### src/rtl/game_pkg.sv
// Shared game-wide constants and types.
// Layer indices follow the drawer priority order.
package game_pkg;

  localparam int RGB_W = 8;
  localparam int NUM_LAYERS = 4;

  typedef logic [RGB_W-1:0] rgb_t;

  localparam rgb_t TRANSPARENT_ENCODING = 8'h00;

  localparam int SCORE_HDR_IDX = 0;
  localparam int PLAYER_IDX = 1;
  localparam int ENEMY_IDX = 2;
  localparam int FUEL_IDX = 3;

  localparam logic [NUM_LAYERS-1:0] COLLIDE_MASK = 4'b1100;

endpackage

### src/rtl/objects_mux_collision_if.sv
// Drawing-request bus: one DR/RGB pair per layer
// plus the background colour.
interface objects_mux_collision_if
  import game_pkg::*;
#(
  parameter int N = NUM_LAYERS
);

  logic [N-1:0] layerDR;
  logic [N-1:0][RGB_W-1:0] layerRGB;
  rgb_t backGroundRGB;

  modport master (
    output layerDR,
    output layerRGB,
    output backGroundRGB
  );

  modport slave (
    input layerDR,
    input layerRGB,
    input backGroundRGB
  );

endinterface

### src/rtl/collision_tracker.sv
// Player-vs-layer overlap detection with one pulse
// per layer per frame and a saturating hit-frame count.
module collision_tracker
  import game_pkg::*;
#(
  parameter int N = NUM_LAYERS,
  parameter int PIDX = PLAYER_IDX,
  parameter logic [N-1:0] MASK = COLLIDE_MASK
) (
  input  logic         clk,
  input  logic         resetN,
  input  logic         startOfFrame,
  input  logic [N-1:0] layerDR,
  output logic [N-1:0] collisionPulse,
  output logic         collisionAny,
  output logic [7:0]   hitFrames
);

  logic [N-1:0] hit;
  logic [N-1:0] eff_flags;
  logic [N-1:0] new_hit;
  logic [N-1:0] frame_flags;
  logic         frame_had_hit;
  logic         any_hit;

  always_comb begin
    hit = '0;
    for (int i = 0; i < N; i++) begin
      if (i != PIDX) begin
        hit[i] = layerDR[PIDX] & layerDR[i] & MASK[i];
      end
    end
  end

  // Frame start clears the flags before this cycle's
  // hit is considered, so a first-pixel hit still pulses.
  assign eff_flags = startOfFrame ? '0 : frame_flags;
  assign new_hit = hit & ~eff_flags;
  assign any_hit = |hit;

  always_ff @(posedge clk) begin
    if (!resetN) begin
      collisionPulse <= '0;
      collisionAny <= 1'b0;
      frame_flags <= '0;
      frame_had_hit <= 1'b0;
      hitFrames <= 8'h00;
    end else begin
      collisionPulse <= new_hit;
      collisionAny <= |new_hit;
      frame_flags <= eff_flags | hit;
      if (startOfFrame) begin
        if (frame_had_hit && hitFrames != 8'hFF) begin
          hitFrames <= hitFrames + 8'd1;
        end
        frame_had_hit <= any_hit;
      end else begin
        frame_had_hit <= frame_had_hit | any_hit;
      end
    end
  end

endmodule

### src/rtl/objects_mux_collision.sv
// Final pixel priority mux toward VGA plus
// player collision tracking.
module objects_mux_collision
  import game_pkg::*;
#(
  parameter int NUM_LAYERS = game_pkg::NUM_LAYERS,
  parameter int PLAYER_IDX = game_pkg::PLAYER_IDX,
  parameter logic [NUM_LAYERS-1:0] COLLIDE_MASK =
    game_pkg::COLLIDE_MASK
) (
  input  logic                  clk,
  input  logic                  resetN,
  input  logic                  startOfFrame,
  objects_mux_collision_if.slave bus,
  output rgb_t                  RGBOut,
  output logic [NUM_LAYERS-1:0] collisionPulse,
  output logic                  collisionAny,
  output logic [7:0]            hitFrames
);

  rgb_t pix;

  // Walk from lowest priority up so index 0 wins last.
  // RGB is never inspected: DR already carries transparency.
  always_comb begin
    pix = bus.backGroundRGB;
    for (int i = NUM_LAYERS - 1; i >= 0; i--) begin
      if (bus.layerDR[i]) begin
        pix = bus.layerRGB[i];
      end
    end
  end

  always_ff @(posedge clk) begin
    if (!resetN) begin
      RGBOut <= 8'h00;
    end else begin
      RGBOut <= pix;
    end
  end

  collision_tracker #(
    .N    (NUM_LAYERS),
    .PIDX (PLAYER_IDX),
    .MASK (COLLIDE_MASK)
  ) u_tracker (
    .clk            (clk),
    .resetN         (resetN),
    .startOfFrame   (startOfFrame),
    .layerDR        (bus.layerDR),
    .collisionPulse (collisionPulse),
    .collisionAny   (collisionAny),
    .hitFrames      (hitFrames)
  );

endmodule

### src/flat_wrapper.sv
// flat-port wrapper written by rule: the top's interface ports become plain ports
module objects_mux_collision_flat import game_pkg::*;
#(
  parameter int NUM_LAYERS = game_pkg::NUM_LAYERS,
  parameter int PLAYER_IDX = game_pkg::PLAYER_IDX,
  parameter logic [NUM_LAYERS-1:0] COLLIDE_MASK =
    game_pkg::COLLIDE_MASK
)
  (clk, resetN, startOfFrame, RGBOut, collisionPulse, collisionAny, hitFrames, bus_layerDR, bus_layerRGB, bus_backGroundRGB);
  objects_mux_collision_if bus_i ();
  input  logic clk;
  input  logic resetN;
  input  logic startOfFrame;
  output rgb_t RGBOut;
  output logic [NUM_LAYERS-1:0] collisionPulse;
  output logic collisionAny;
  output logic [7:0] hitFrames;
  input wire logic [$bits(bus_i.layerDR)-1:0] bus_layerDR;
  input wire logic [$bits(bus_i.layerRGB)-1:0] bus_layerRGB;
  input wire logic [$bits(bus_i.backGroundRGB)-1:0] bus_backGroundRGB;
  assign bus_i.layerDR = bus_layerDR;
  assign bus_i.layerRGB = bus_layerRGB;
  assign bus_i.backGroundRGB = bus_backGroundRGB;
  objects_mux_collision #(.NUM_LAYERS(NUM_LAYERS), .PLAYER_IDX(PLAYER_IDX), .COLLIDE_MASK(COLLIDE_MASK)) u_core (.clk(clk), .resetN(resetN), .startOfFrame(startOfFrame), .bus(bus_i), .RGBOut(RGBOut), .collisionPulse(collisionPulse), .collisionAny(collisionAny), .hitFrames(hitFrames));
endmodule
### config.mk
export PLATFORM = ihp-sg13g2
export DESIGN_NAME = objects_mux_collision_flat
export DESIGN_NICKNAME = d
export VERILOG_FILES = /design/src/rtl/game_pkg.sv /design/src/rtl/objects_mux_collision_if.sv /design/src/rtl/collision_tracker.sv /design/src/rtl/objects_mux_collision.sv /design/src/flat_wrapper.sv
export SDC_FILE = /design/constraint.sdc
export NUM_CORES = 1
export LEC_CHECK = 0
export ABC_AREA = 1
export CAP_MARGIN = 30
export CORE_MARGIN = 24
export CORE_UTILIZATION = 35
export DETAILED_ROUTE_END_ITERATION = 7
export DONT_BUFFER_PORTS = 1
export GPL_TIMING_DRIVEN = 1
export RECOVER_POWER = 25
export SYNTH_ARGS = -nofsm -noshare
export SYNTH_HDL_FRONTEND = slang
export SYNTH_SLANG_ARGS = --single-unit
### constraint.sdc
create_clock -name clk -period 1.5 [get_ports clk]
set_input_delay 0.075 -clock clk [delete_from_list [all_inputs] [get_ports clk]]
set_output_delay 0.075 -clock clk [all_outputs]
set_load 0.02 [all_outputs]
==> results of run 1 <==
[routing by layer]
layer | vias up | GRT usage, % | wire [um]
Metal5 | - | 0 | 0
Metal1 | 585 | - | -
Metal2 | 433 | 10.9 | 2870
Metal4 | 0 | 0 | 62
Metal3 | 11 | 6.72 | 2140
[cell usage after synthesis, drive strengths merged]
library cell  instances
inv                  14
tielo                 1
xnor2                 3
nand2                26
nor2                 15
dfrbpq               22
nand4                 1
nor3                  2
o21ai                17
tiehi                 1
nand2b                9
buf                   8
xor2                  1
a21oi                36
nand3                 6
[sequential cells by signal (all words and copies together), names as in the netlist]
| register | count |
|---|---|
| u_core.RGBOut | 8 |
| u_core.u_tracker.hitFrames | 8 |
| u_core.u_tracker.collisionPulse | 2 |
| u_core.u_tracker.frame_flags | 2 |
| u_core.u_tracker.collisionAny | 1 |
| u_core.u_tracker.frame_had_hit | 1 |
[kinds of logic after synthesis]
family / after synthesis
and+or+nand+nor: 59
other: 2
AOI/OAI and AO/OA: 53
xor gates and xnor gates: 4
DFF: 22
buffers and inverters: 22
[final cells by class]
class                   instances  area (um^2)  share of cell area (%)
clock buffers                   5         72.6                    2.88
clock inverters                 2         10.9                   0.433
inverters                      14         76.2                    3.03
multi-input cells             116         1020                    40.7
flip-flops and latches         22         1080                    42.8
tie cells                      24          174                    6.92
repair buffers                 10         81.6                    3.24
[worst paths after layout]
kind	start	end	depth (start not counted)	slack [ns]
max	u_core.u_tracker.hitFrames[0]	u_core.u_tracker.hitFrames[3]	6	0.26
min	bus_layerDR[0]	u_core.RGBOut[0]	2	0.008
max reg2reg	u_core.u_tracker.hitFrames[0]	u_core.u_tracker.hitFrames[3]	6	0.26
min reg2reg	u_core.u_tracker.frame_flags[2]	u_core.u_tracker.frame_flags[2]	2	0.31
[worst reg2reg max path, stage delays in order, from the launching register on]
cell and delay [ns]:
dfrbpq_1 0.29, nand2_2 0.11, nor3_2 0.13, nand4_1 0.32, buf_1 0.16, nand3_1 0.05, a21oi_1 0.06
[power by group]
group          switching (mW)  internal, mW
Clock                   0.128         0.127
Sequential             0.0223         0.822
Combinational          0.0500        0.0291
[through the flow]
step / utilization, % / area, um^2 / hold slack, ns / worst slack [ns]
global placement: 39.6 / 2400 / 0.170 / 0.314
global route: 41.5 / 2520 / 0.000618 / 0.154
floorplan: - / 2420 / 0.161 / 0.549
detailed placement: 39.6 / 2400 / 0.173 / 0.281
CTS: 41.3 / 2500 / 0.00342 / 0.253
finish: 41.5 / 2520 / 0.00776 / 0.262
[timing repair]
action                    in CTS  in global routing
gates resized for setup        0                  0
hold endpoints to repair      12                  0
hold buffers                   1                  0
==> out/results.ini, run 1 <==
[layout]
synthToLayoutAreaGrowth_pct=11.4
final_cell_mix=a21oi_1, nand2_1, dfrbpq_1, tiehi, o21ai_1
final_common_cell=a21oi_1
instances_no_fill=193
drive_gt1_share_pct=4.66
insertedDiodeCount=0
nFillCells=403
nNetsFinal=240

[clock_tree]
clkSlewWorstSetupHoldPaths_ns=0.05
cts_htree_levels=2
cts_tree=done
cts_root_buf=buf_4
cts_buffers=5
cts_buffer_depth=2
clk_latency_ns=0.19
postCtsSetupBuffers=0
clock-sinks=22

[worst_setup_path]
crit_slowest_cell=nand4_1
path_delay_family=simple AND/OR/NAND/NOR gates
path_class=reg2reg
crit_path_end_kind=register
crit_arrival_ns=1.30
max_stage_delay_ns=0.32
cp_max_fo=7
crit_required_ns=1.57
worstPathCellList=nand2_2, nor3_2, nand4_1, buf_1, nand3_1, a21oi_1
critPathLaunchType=register
path_buf_inv=1

[timing]
fmax_ghz=0.807
period_share_pct=82.6
rsz0062_at_grt=no
slew_headroom_pct=86.4
tightest_slew_ns=0.340
timing.final.max_slew_violations=0
hold_violations=0
post-route-min-period_ns=1.24
fin_skew_ns=0.00560
setup_viol=0
drv_fanout=0
setup_tns_ns=0

[global_routing]
grt_pass1_wl_um=7320
first_global_vias=1055
grt_max_degree=13
overflow=0
antenna_found_initial=0
grt_use_total_pct=4.28

[die]
die_h_um=128
core_um2=6060
start_util_pct=37.3
pin_count=68
rows=20
dieWidth_um=128
die_area_um2=16500
num_tap_cells=0

[pwr]
peakVddDrop_mv=2.53
power.static_leakage_nw=225
power.total_mw=1.18
powerDensity_nw_per_um2=468

[routing]
dr.pass1.iters=4
drt_iter0_drc=26
drcViolationCount=0
via_per_inst=5.33
ant_nets=0
routed-via-count=1029
wire_per_inst_um=26.3
drt-total-wl_um=5080

[yosys]
synth_largest_area_cell=dfrbpq_1
syn-cell-area_um2=2260
ys_seq_area_share_pct=47.7
syn_avg_cell_area_um2=13.9
yosys.area_share.xor_xnor_pct=2.57
synthSimpleGateAreaFrac_pct=21.4
yosysWarningCount=1
synth.distinct_cells=18
synth_top_area_share_pct=47.7
synthMuxAreaShare_pct=0
ys_seq_elements=22
synthTopCellsByArea=dfrbpq_1, a21oi_1, nand2_1, o21ai_1, nor2_1
syn_inst=162
synth_compound_area_share_pct=21.3
synth_comb_area_leader=simple AND/OR/NAND/NOR gates

[run_status]
status=complete, no violations

[place]
dp.cells=183
routabilityCongestion=0.494
io_buffers=0
dp_hpwl_um=4360

[flow_run]
cap_violations=0

[min_path]
holdCritPathClass=in2reg

Note: power is estimated with default switching activity, not from simulation.
==> run 2, diff against run 1 <==
- clock period: 1.5 -> 1.2 ns (I/O delays scaled with it)
==> run 2 against run 1 <==
Against the previous run: flip-flop and latch count unchanged; register-to-register slack got worse by 0.03 ns; setup slack got worse by 0.029 ns; critical path type unchanged.
==> out/results.ini, run 2 (synthesized netlist as in run 1, its figures left out) <==
[worst_setup_path]
crit_path_end_kind=register  ; unchanged
crit_arrival_ns=1.03  ; was 1.30 ns
cp-startpoint=u_core.u_tracker.hitFrames[7]  ; was u_core.u_tracker.hitFrames[0]
critPathLaunchType=register  ; unchanged
cp_max_fo=4  ; was 7
path_class=reg2reg  ; unchanged
crit_required_ns=1.26  ; was 1.57 ns
r2r_start=u_core.u_tracker.hitFrames[7]  ; was u_core.u_tracker.hitFrames[0]

[global_routing]
grt_pass1_wl_um=7630  ; was 7320 um
grt_use_total_pct=4.44  ; was 4.28%
antenna_found_initial=0  ; unchanged
overflow=0  ; unchanged
grt_max_degree=13  ; unchanged
first_global_vias=1079  ; was 1055

[layout]
nNetsFinal=249  ; was 240
insertedDiodeCount=0  ; unchanged
fin_util_pct=43.2  ; was 41.5%
nFillCells=403  ; unchanged
synthToLayoutAreaGrowth_pct=15.9  ; was 11.4%
reg.largest.list=u_core.RGBOut (8), u_core.u_tracker.hitFrames (8)  ; unchanged
final_cell_mix=a21oi_1, nand2_1, dfrbpq_1, tiehi, o21ai_1  ; unchanged
multi_input_area_um2=1020  ; unchanged
final_common_cell=a21oi_1  ; unchanged
final_cell_area_um2=2620  ; was 2520 um^2
instances_no_fill=202  ; was 193
seq_area_um2=1080  ; unchanged
drive_gt1_share_pct=4.46  ; was 4.66%

[die]
dieWidth_um=128  ; unchanged
start_util_pct=37.3  ; unchanged
die_area_um2=16500  ; unchanged
die_h_um=128  ; unchanged
pin_count=68  ; unchanged
rows=20  ; unchanged
core_um2=6060  ; unchanged
num_tap_cells=0  ; unchanged

[pwr]
intPower_mw=1.23  ; was 0.978 mW
switching_power_mw=0.253  ; was 0.200 mW
power.static_leakage_nw=218  ; was 225 nW
comb_power_share_pct=7.7  ; was 6.7%
powerDensity_nw_per_um2=567  ; was 468 nW/um^2
switching_share_pct=17.1  ; was 17.0%
seq_power_share_pct=70.8  ; was 71.7%
power.total_mw=1.48  ; was 1.18 mW
peakVddDrop_mv=5.61  ; was 2.53 mV
pwr-share-clk_pct=21.4  ; was 21.6%

[timing]
hold-worst-slack_ns=0.0126  ; was 0.00776 ns
fin_ws_ns=0.233  ; was 0.262 ns
fin_skew_ns=0.00443  ; was 0.00560 ns
setup_viol=0  ; unchanged
slew_headroom_pct=92.5  ; was 86.4%
drv_fanout=0  ; unchanged
period_share_pct=80.6  ; was 82.6%
fmax_ghz=1.03  ; was 0.807 GHz
hold_violations=0  ; unchanged
timing.final.max_slew_violations=0  ; unchanged
post-route-min-period_ns=0.967  ; was 1.24 ns
rsz0062_at_grt=no  ; unchanged
setup_tns_ns=0  ; unchanged
tightest_slew_ns=0.187  ; was 0.340 ns

[place]
pre_cts_ws_ns=0.230  ; was 0.281 ns
routabilityCongestion=0.493  ; was 0.494
io_buffers=0  ; unchanged
place_area_um2=2440  ; was 2400 um^2
dp.cells=188  ; was 183
dp_hpwl_um=4430  ; was 4360 um

[clock_tree]
cts_tree=done  ; unchanged
clkSlewWorstSetupHoldPaths_ns=0.04  ; was 0.05 ns
clk_latency_ns=0.19  ; about the same
cts_buffers=5  ; unchanged
cts_buffer_depth=2  ; unchanged
post_cts_resized=0  ; unchanged
clock-sinks=22  ; unchanged
cts_root_buf=buf_4  ; unchanged
cts_htree_levels=2  ; unchanged

[flow_run]
cap_violations=0  ; unchanged

[routing]
routed-via-count=1065  ; was 1029
drt-total-wl_um=5220  ; was 5080 um
drcViolationCount=0  ; unchanged
ant_nets=0  ; unchanged
dr.pass1.iters=4  ; unchanged
via_per_inst=5.27  ; was 5.33
drt_iter0_drc=35  ; was 26
wire_per_inst_um=25.8  ; was 26.3 um

[run_status]
status=complete, no violations  ; unchanged

[min_path]
hp-start=bus_layerDR[3]  ; was bus_layerDR[0]
holdCritPathClass=in2reg  ; unchanged

==> run 2: changes by cell type in the layout (fill, tap and decap cells not counted), sizes merged <==
| cell | previous run | this run |
|---|---|---|
| buf | 14 | 19 |
| dlygate4sd3 | 1 | 5 |
==> run 2: path summary, 6_finish.rpt <==
check	to	slack, ns	cells past startpoint
worst min register to register	u_core.u_tracker.frame_flags[3]	0.31	2
worst min-delay path	u_core.u_tracker.frame_had_hit	0.01	2
worst max-delay path	u_core.u_tracker.hitFrames[2]	0.23	7
worst max register to register	u_core.u_tracker.hitFrames[2]	0.23	7
==> run 2: timing repair <==
| action | CTS | global route |
|---|---|---|
| hold endpoints to repair | 12 | 2 |
| endpoints found under the setup margin | 0 | 0 |
| hold buffers | 3 | 2 |
| setup buffers | 0 | 0 |
==> run 2: final cells by class <==
| cell class | instances | area share, % |
|---|---|---|
| Inverter | 14 | 2.91 |
| Clock inverter | 2 | 0.416 |
| Sequential cell | 22 | 41.2 |
| Timing Repair Buffer | 19 | 7.00 |
| Multi-Input combinational cell | 116 | 39.1 |
| Tie cell | 24 | 6.65 |
| Clock buffer | 5 | 2.77 |
==> run 2: per-layer routing <==
metal / wire [um] / vias up / global-route usage, %
Metal4: 70 / 0 / 0
Metal3: 2220 / 6 / 6.81
Metal2: 2920 / 456 / 11.5
Metal1: - / 603 / -
Metal5: 0 / - / 0
==> run 2: critical path, stage by stage (launching register included) <==
cell      delay, ns
dfrbpq_1       0.27
nand2_1        0.11
inv_1          0.04
nand4_1        0.12
buf_1          0.13
nand2_2        0.05
nand2_1        0.05
a21oi_1        0.07
==> run 2: power groups by stage <==
stage / Combinational (mW) / Sequential [mW] / Clock, mW
detailed placement: 0.0980 / 1.06 / 0
global placement: 0.0968 / 1.06 / 0
CTS: 0.110 / 1.05 / 0.338
floorplan: 0.0838 / 1.06 / 0
global route: 0.135 / 1.05 / 0.366
finish: 0.115 / 1.05 / 0.318
==> run 3, diff against run 2 <==
- clock period: 1.2 -> 0.8 ns (I/O delays scaled with it)
==> run 3 against run 2 <==
Against the previous run: the flow now finishes with violations (negative hold slack, negative setup slack); cell area up 12%; critical path type unchanged; die area did not move; global-route usage rose by 0.51 points; register-to-register slack worse by 0.38 ns; final cell count grew 9.9%.
==> out/results.ini, run 3 (synthesized netlist as in run 1, its figures left out) <==
[clock_tree]
clock-sinks=22  ; unchanged
cts_root_buf=buf_4  ; unchanged
cts_buffer_depth=2  ; unchanged
clkSlewWorstSetupHoldPaths_ns=0.05  ; was 0.04 ns
cts_buffers=5  ; unchanged
cts_htree_levels=2  ; unchanged
cts_tree=done  ; unchanged
clk_latency_ns=0.19  ; about the same

[die]
die_area_um2=16500  ; unchanged
num_tap_cells=0  ; unchanged
die_h_um=128  ; unchanged
rows=20  ; unchanged
dieWidth_um=128  ; unchanged
start_util_pct=37.3  ; unchanged
pin_count=68  ; unchanged
core_um2=6060  ; unchanged

[timing]
hold_violations=1  ; was 0
period_share_pct=118  ; was 80.6%
post-route-min-period_ns=0.946  ; was 0.967 ns
timing.final.max_slew_violations=0  ; unchanged
fin_skew_ns=0.00662  ; was 0.00443 ns
setup_viol=8  ; was 0
fin_ws_ns=-0.146  ; was 0.233 ns
fmax_ghz=1.06  ; was 1.03 GHz
slew_headroom_pct=93.0  ; was 92.5%
setup_tns_ns=-1.07  ; was 0 ns
hold-worst-slack_ns=-0.00223  ; was 0.0126 ns
tightest_slew_ns=0.175  ; was 0.187 ns
rsz0062_at_grt=yes  ; was no
drv_fanout=0  ; unchanged

[layout]
synthToLayoutAreaGrowth_pct=30.0  ; was 15.9%
multi_input_area_um2=1060  ; was 1020 um^2
final_common_cell=a21oi_1  ; unchanged
insertedDiodeCount=0  ; unchanged
nFillCells=374  ; was 403
fin_util_pct=48.5  ; was 43.2%
nNetsFinal=269  ; was 249
final_cell_area_um2=2940  ; was 2620 um^2
drive_gt1_share_pct=13.5  ; was 4.46%
final_cell_mix=a21oi_1, tiehi, nand2_1, buf_1, dfrbpq_1  ; was a21oi_1, nand2_1, dfrbpq_1, tiehi, o21ai_1
reg.largest.list=u_core.RGBOut (8), u_core.u_tracker.hitFrames (8)  ; unchanged
seq_area_um2=1090  ; was 1080 um^2

[worst_setup_path]
cp-startpoint=u_core.u_tracker.hitFrames[1]  ; was u_core.u_tracker.hitFrames[7]
crit_slowest_cell=dfrbpq_2  ; was dfrbpq_1
r2r.worst_path.cells=7  ; unchanged
crit_arrival_ns=1.02  ; was 1.03 ns
max_stage_delay_ns=0.19  ; was 0.27 ns
r2r-end=u_core.u_tracker.hitFrames[5]  ; was u_core.u_tracker.hitFrames[2]
worstPathCellList=nand2_2, nor3_2, nand4_1, buf_4, buf_1, nand3_1, a21oi_1  ; was nand2_1, inv_1, nand4_1, buf_1, nand2_2, nand2_1, a21oi_1
crit_path_end_kind=register  ; unchanged
critPathLaunchType=register  ; unchanged
crit_required_ns=0.87  ; was 1.26 ns
cp_max_fo=8  ; was 4
path_class=reg2reg  ; unchanged
r2r_start=u_core.u_tracker.hitFrames[1]  ; was u_core.u_tracker.hitFrames[7]
rrSetupSlack_ns=-0.15  ; was 0.23 ns

[routing]
via_per_inst=5.25  ; was 5.27
drt-total-wl_um=5820  ; was 5220 um
drt_iter0_drc=38  ; was 35
routed-via-count=1166  ; was 1065
ant_nets=0  ; unchanged
drcViolationCount=0  ; unchanged
dr.pass1.iters=4  ; unchanged
wire_per_inst_um=26.2  ; was 25.8 um

[global_routing]
first_global_vias=1204  ; was 1079
grt_pass1_wl_um=8550  ; was 7630 um
overflow=0  ; unchanged
grt_use_total_pct=4.95  ; was 4.44%
grt_max_degree=11  ; was 13
antenna_found_initial=0  ; unchanged

[flow_run]
cap_violations=0  ; unchanged

[pwr]
switching_power_mw=0.400  ; was 0.253 mW
powerDensity_nw_per_um2=777  ; was 567 nW/um^2
switching_share_pct=17.5  ; was 17.1%
comb_power_share_pct=9.7  ; was 7.7%
pwr-share-clk_pct=21.1  ; was 21.4%
intPower_mw=1.88  ; was 1.23 mW
power.static_leakage_nw=207  ; was 218 nW
seq_power_share_pct=69.2  ; was 70.8%
power.total_mw=2.28  ; was 1.48 mW
peakVddDrop_mv=5.90  ; was 5.61 mV

[min_path]
hold_end=u_core.RGBOut[4]  ; was u_core.u_tracker.frame_had_hit
worst_hold_path.num_cells=2  ; unchanged
holdCritPathClass=in2reg  ; unchanged
hp-start=bus_layerRGB[4]  ; was bus_layerDR[3]

[place]
io_buffers=0  ; unchanged
routabilityCongestion=0.506  ; was 0.493
pre_cts_ws_ns=-0.109  ; was 0.230 ns
dp_hpwl_um=4670  ; was 4430 um
place_area_um2=2530  ; was 2440 um^2

[run_status]
violations=negative hold slack, negative setup slack
status=complete, but fails checks  ; was complete, no violations

[run 3: cell types whose count changed in the layout (fill, tap and decap cells not counted), sizes merged]
cell and delta:
buf +11, dlygate4sd2 +1, dlygate4sd3 +8
[run 3: stage by stage]
step,hold slack [ns],std cells
2_1_floorplan,0.126,184
3_3_place_gp,0.139,196
3_5_place_dp,0.143,196
4_1_cts,0.00117,219
5_1_grt,0.000526,222
6_report,-0.00223,222
[run 3: worst max path at each step]
stage                                          endpoint  depth (start not counted)
after floorplan           u_core.u_tracker.hitFrames[4]                          7
after global placement    u_core.u_tracker.hitFrames[3]                          7
after detailed placement  u_core.u_tracker.hitFrames[2]                          7
after CTS                 u_core.u_tracker.hitFrames[6]                          7
after global routing      u_core.u_tracker.hitFrames[2]                          7
final                     u_core.u_tracker.hitFrames[5]                          7
[run 3: per-layer routing]
| metal | share of wire [%] | vias up | track usage [%] | wire (um) |
|---|---|---|---|---|
| Metal4 | 1.0 | 0 | 0 | 61 |
| Metal3 | 41 | 14 | 7.49 | 2410 |
| Metal5 | 0 | - | 0 | 0 |
| Metal2 | 58 | 509 | 13.0 | 3340 |
| Metal1 | - | 643 | - | - |
[run 3: power groups by stage]
stage,logic (mW),registers (mW),clock network [mW]
after floorplan,0.126,1.60,0
after global placement,0.152,1.60,0
after detailed placement,0.154,1.60,0
after CTS,0.209,1.58,0.507
after global routing,0.253,1.58,0.541
final,0.222,1.58,0.482
[run 3: cell type report]
cell class / count / area share (%)
Sequential cell: 22 / 36.9
Clock inverter: 2 / 0.371
Inverter: 14 / 2.72
Timing Repair Buffer: 39 / 15.4
Clock buffer: 5 / 2.47
Tie cell: 24 / 5.93
Multi-Input combinational cell: 116 / 36.1
[run 3: timing repair]
| item | in CTS | in global routing |
|---|---|---|
| pin swaps | 3 | 3 |
| setup buffers | 3 | 1 |
| hold buffers | 13 | 1 |
| hold endpoints to repair | 17 | 1 |
| gates resized for setup | 7 | 9 |
| endpoints found under the setup margin | 8 | 14 |
[run 3: worst max-delay path: cells and delay by family, from the launching register on]
kind	cells	cell delay (ns)
and+or+nand+nor	4	0.38
buffers and inverters	2	0.20
DFF	1	0.19
AOI/OAI and AO/OA	1	0.06
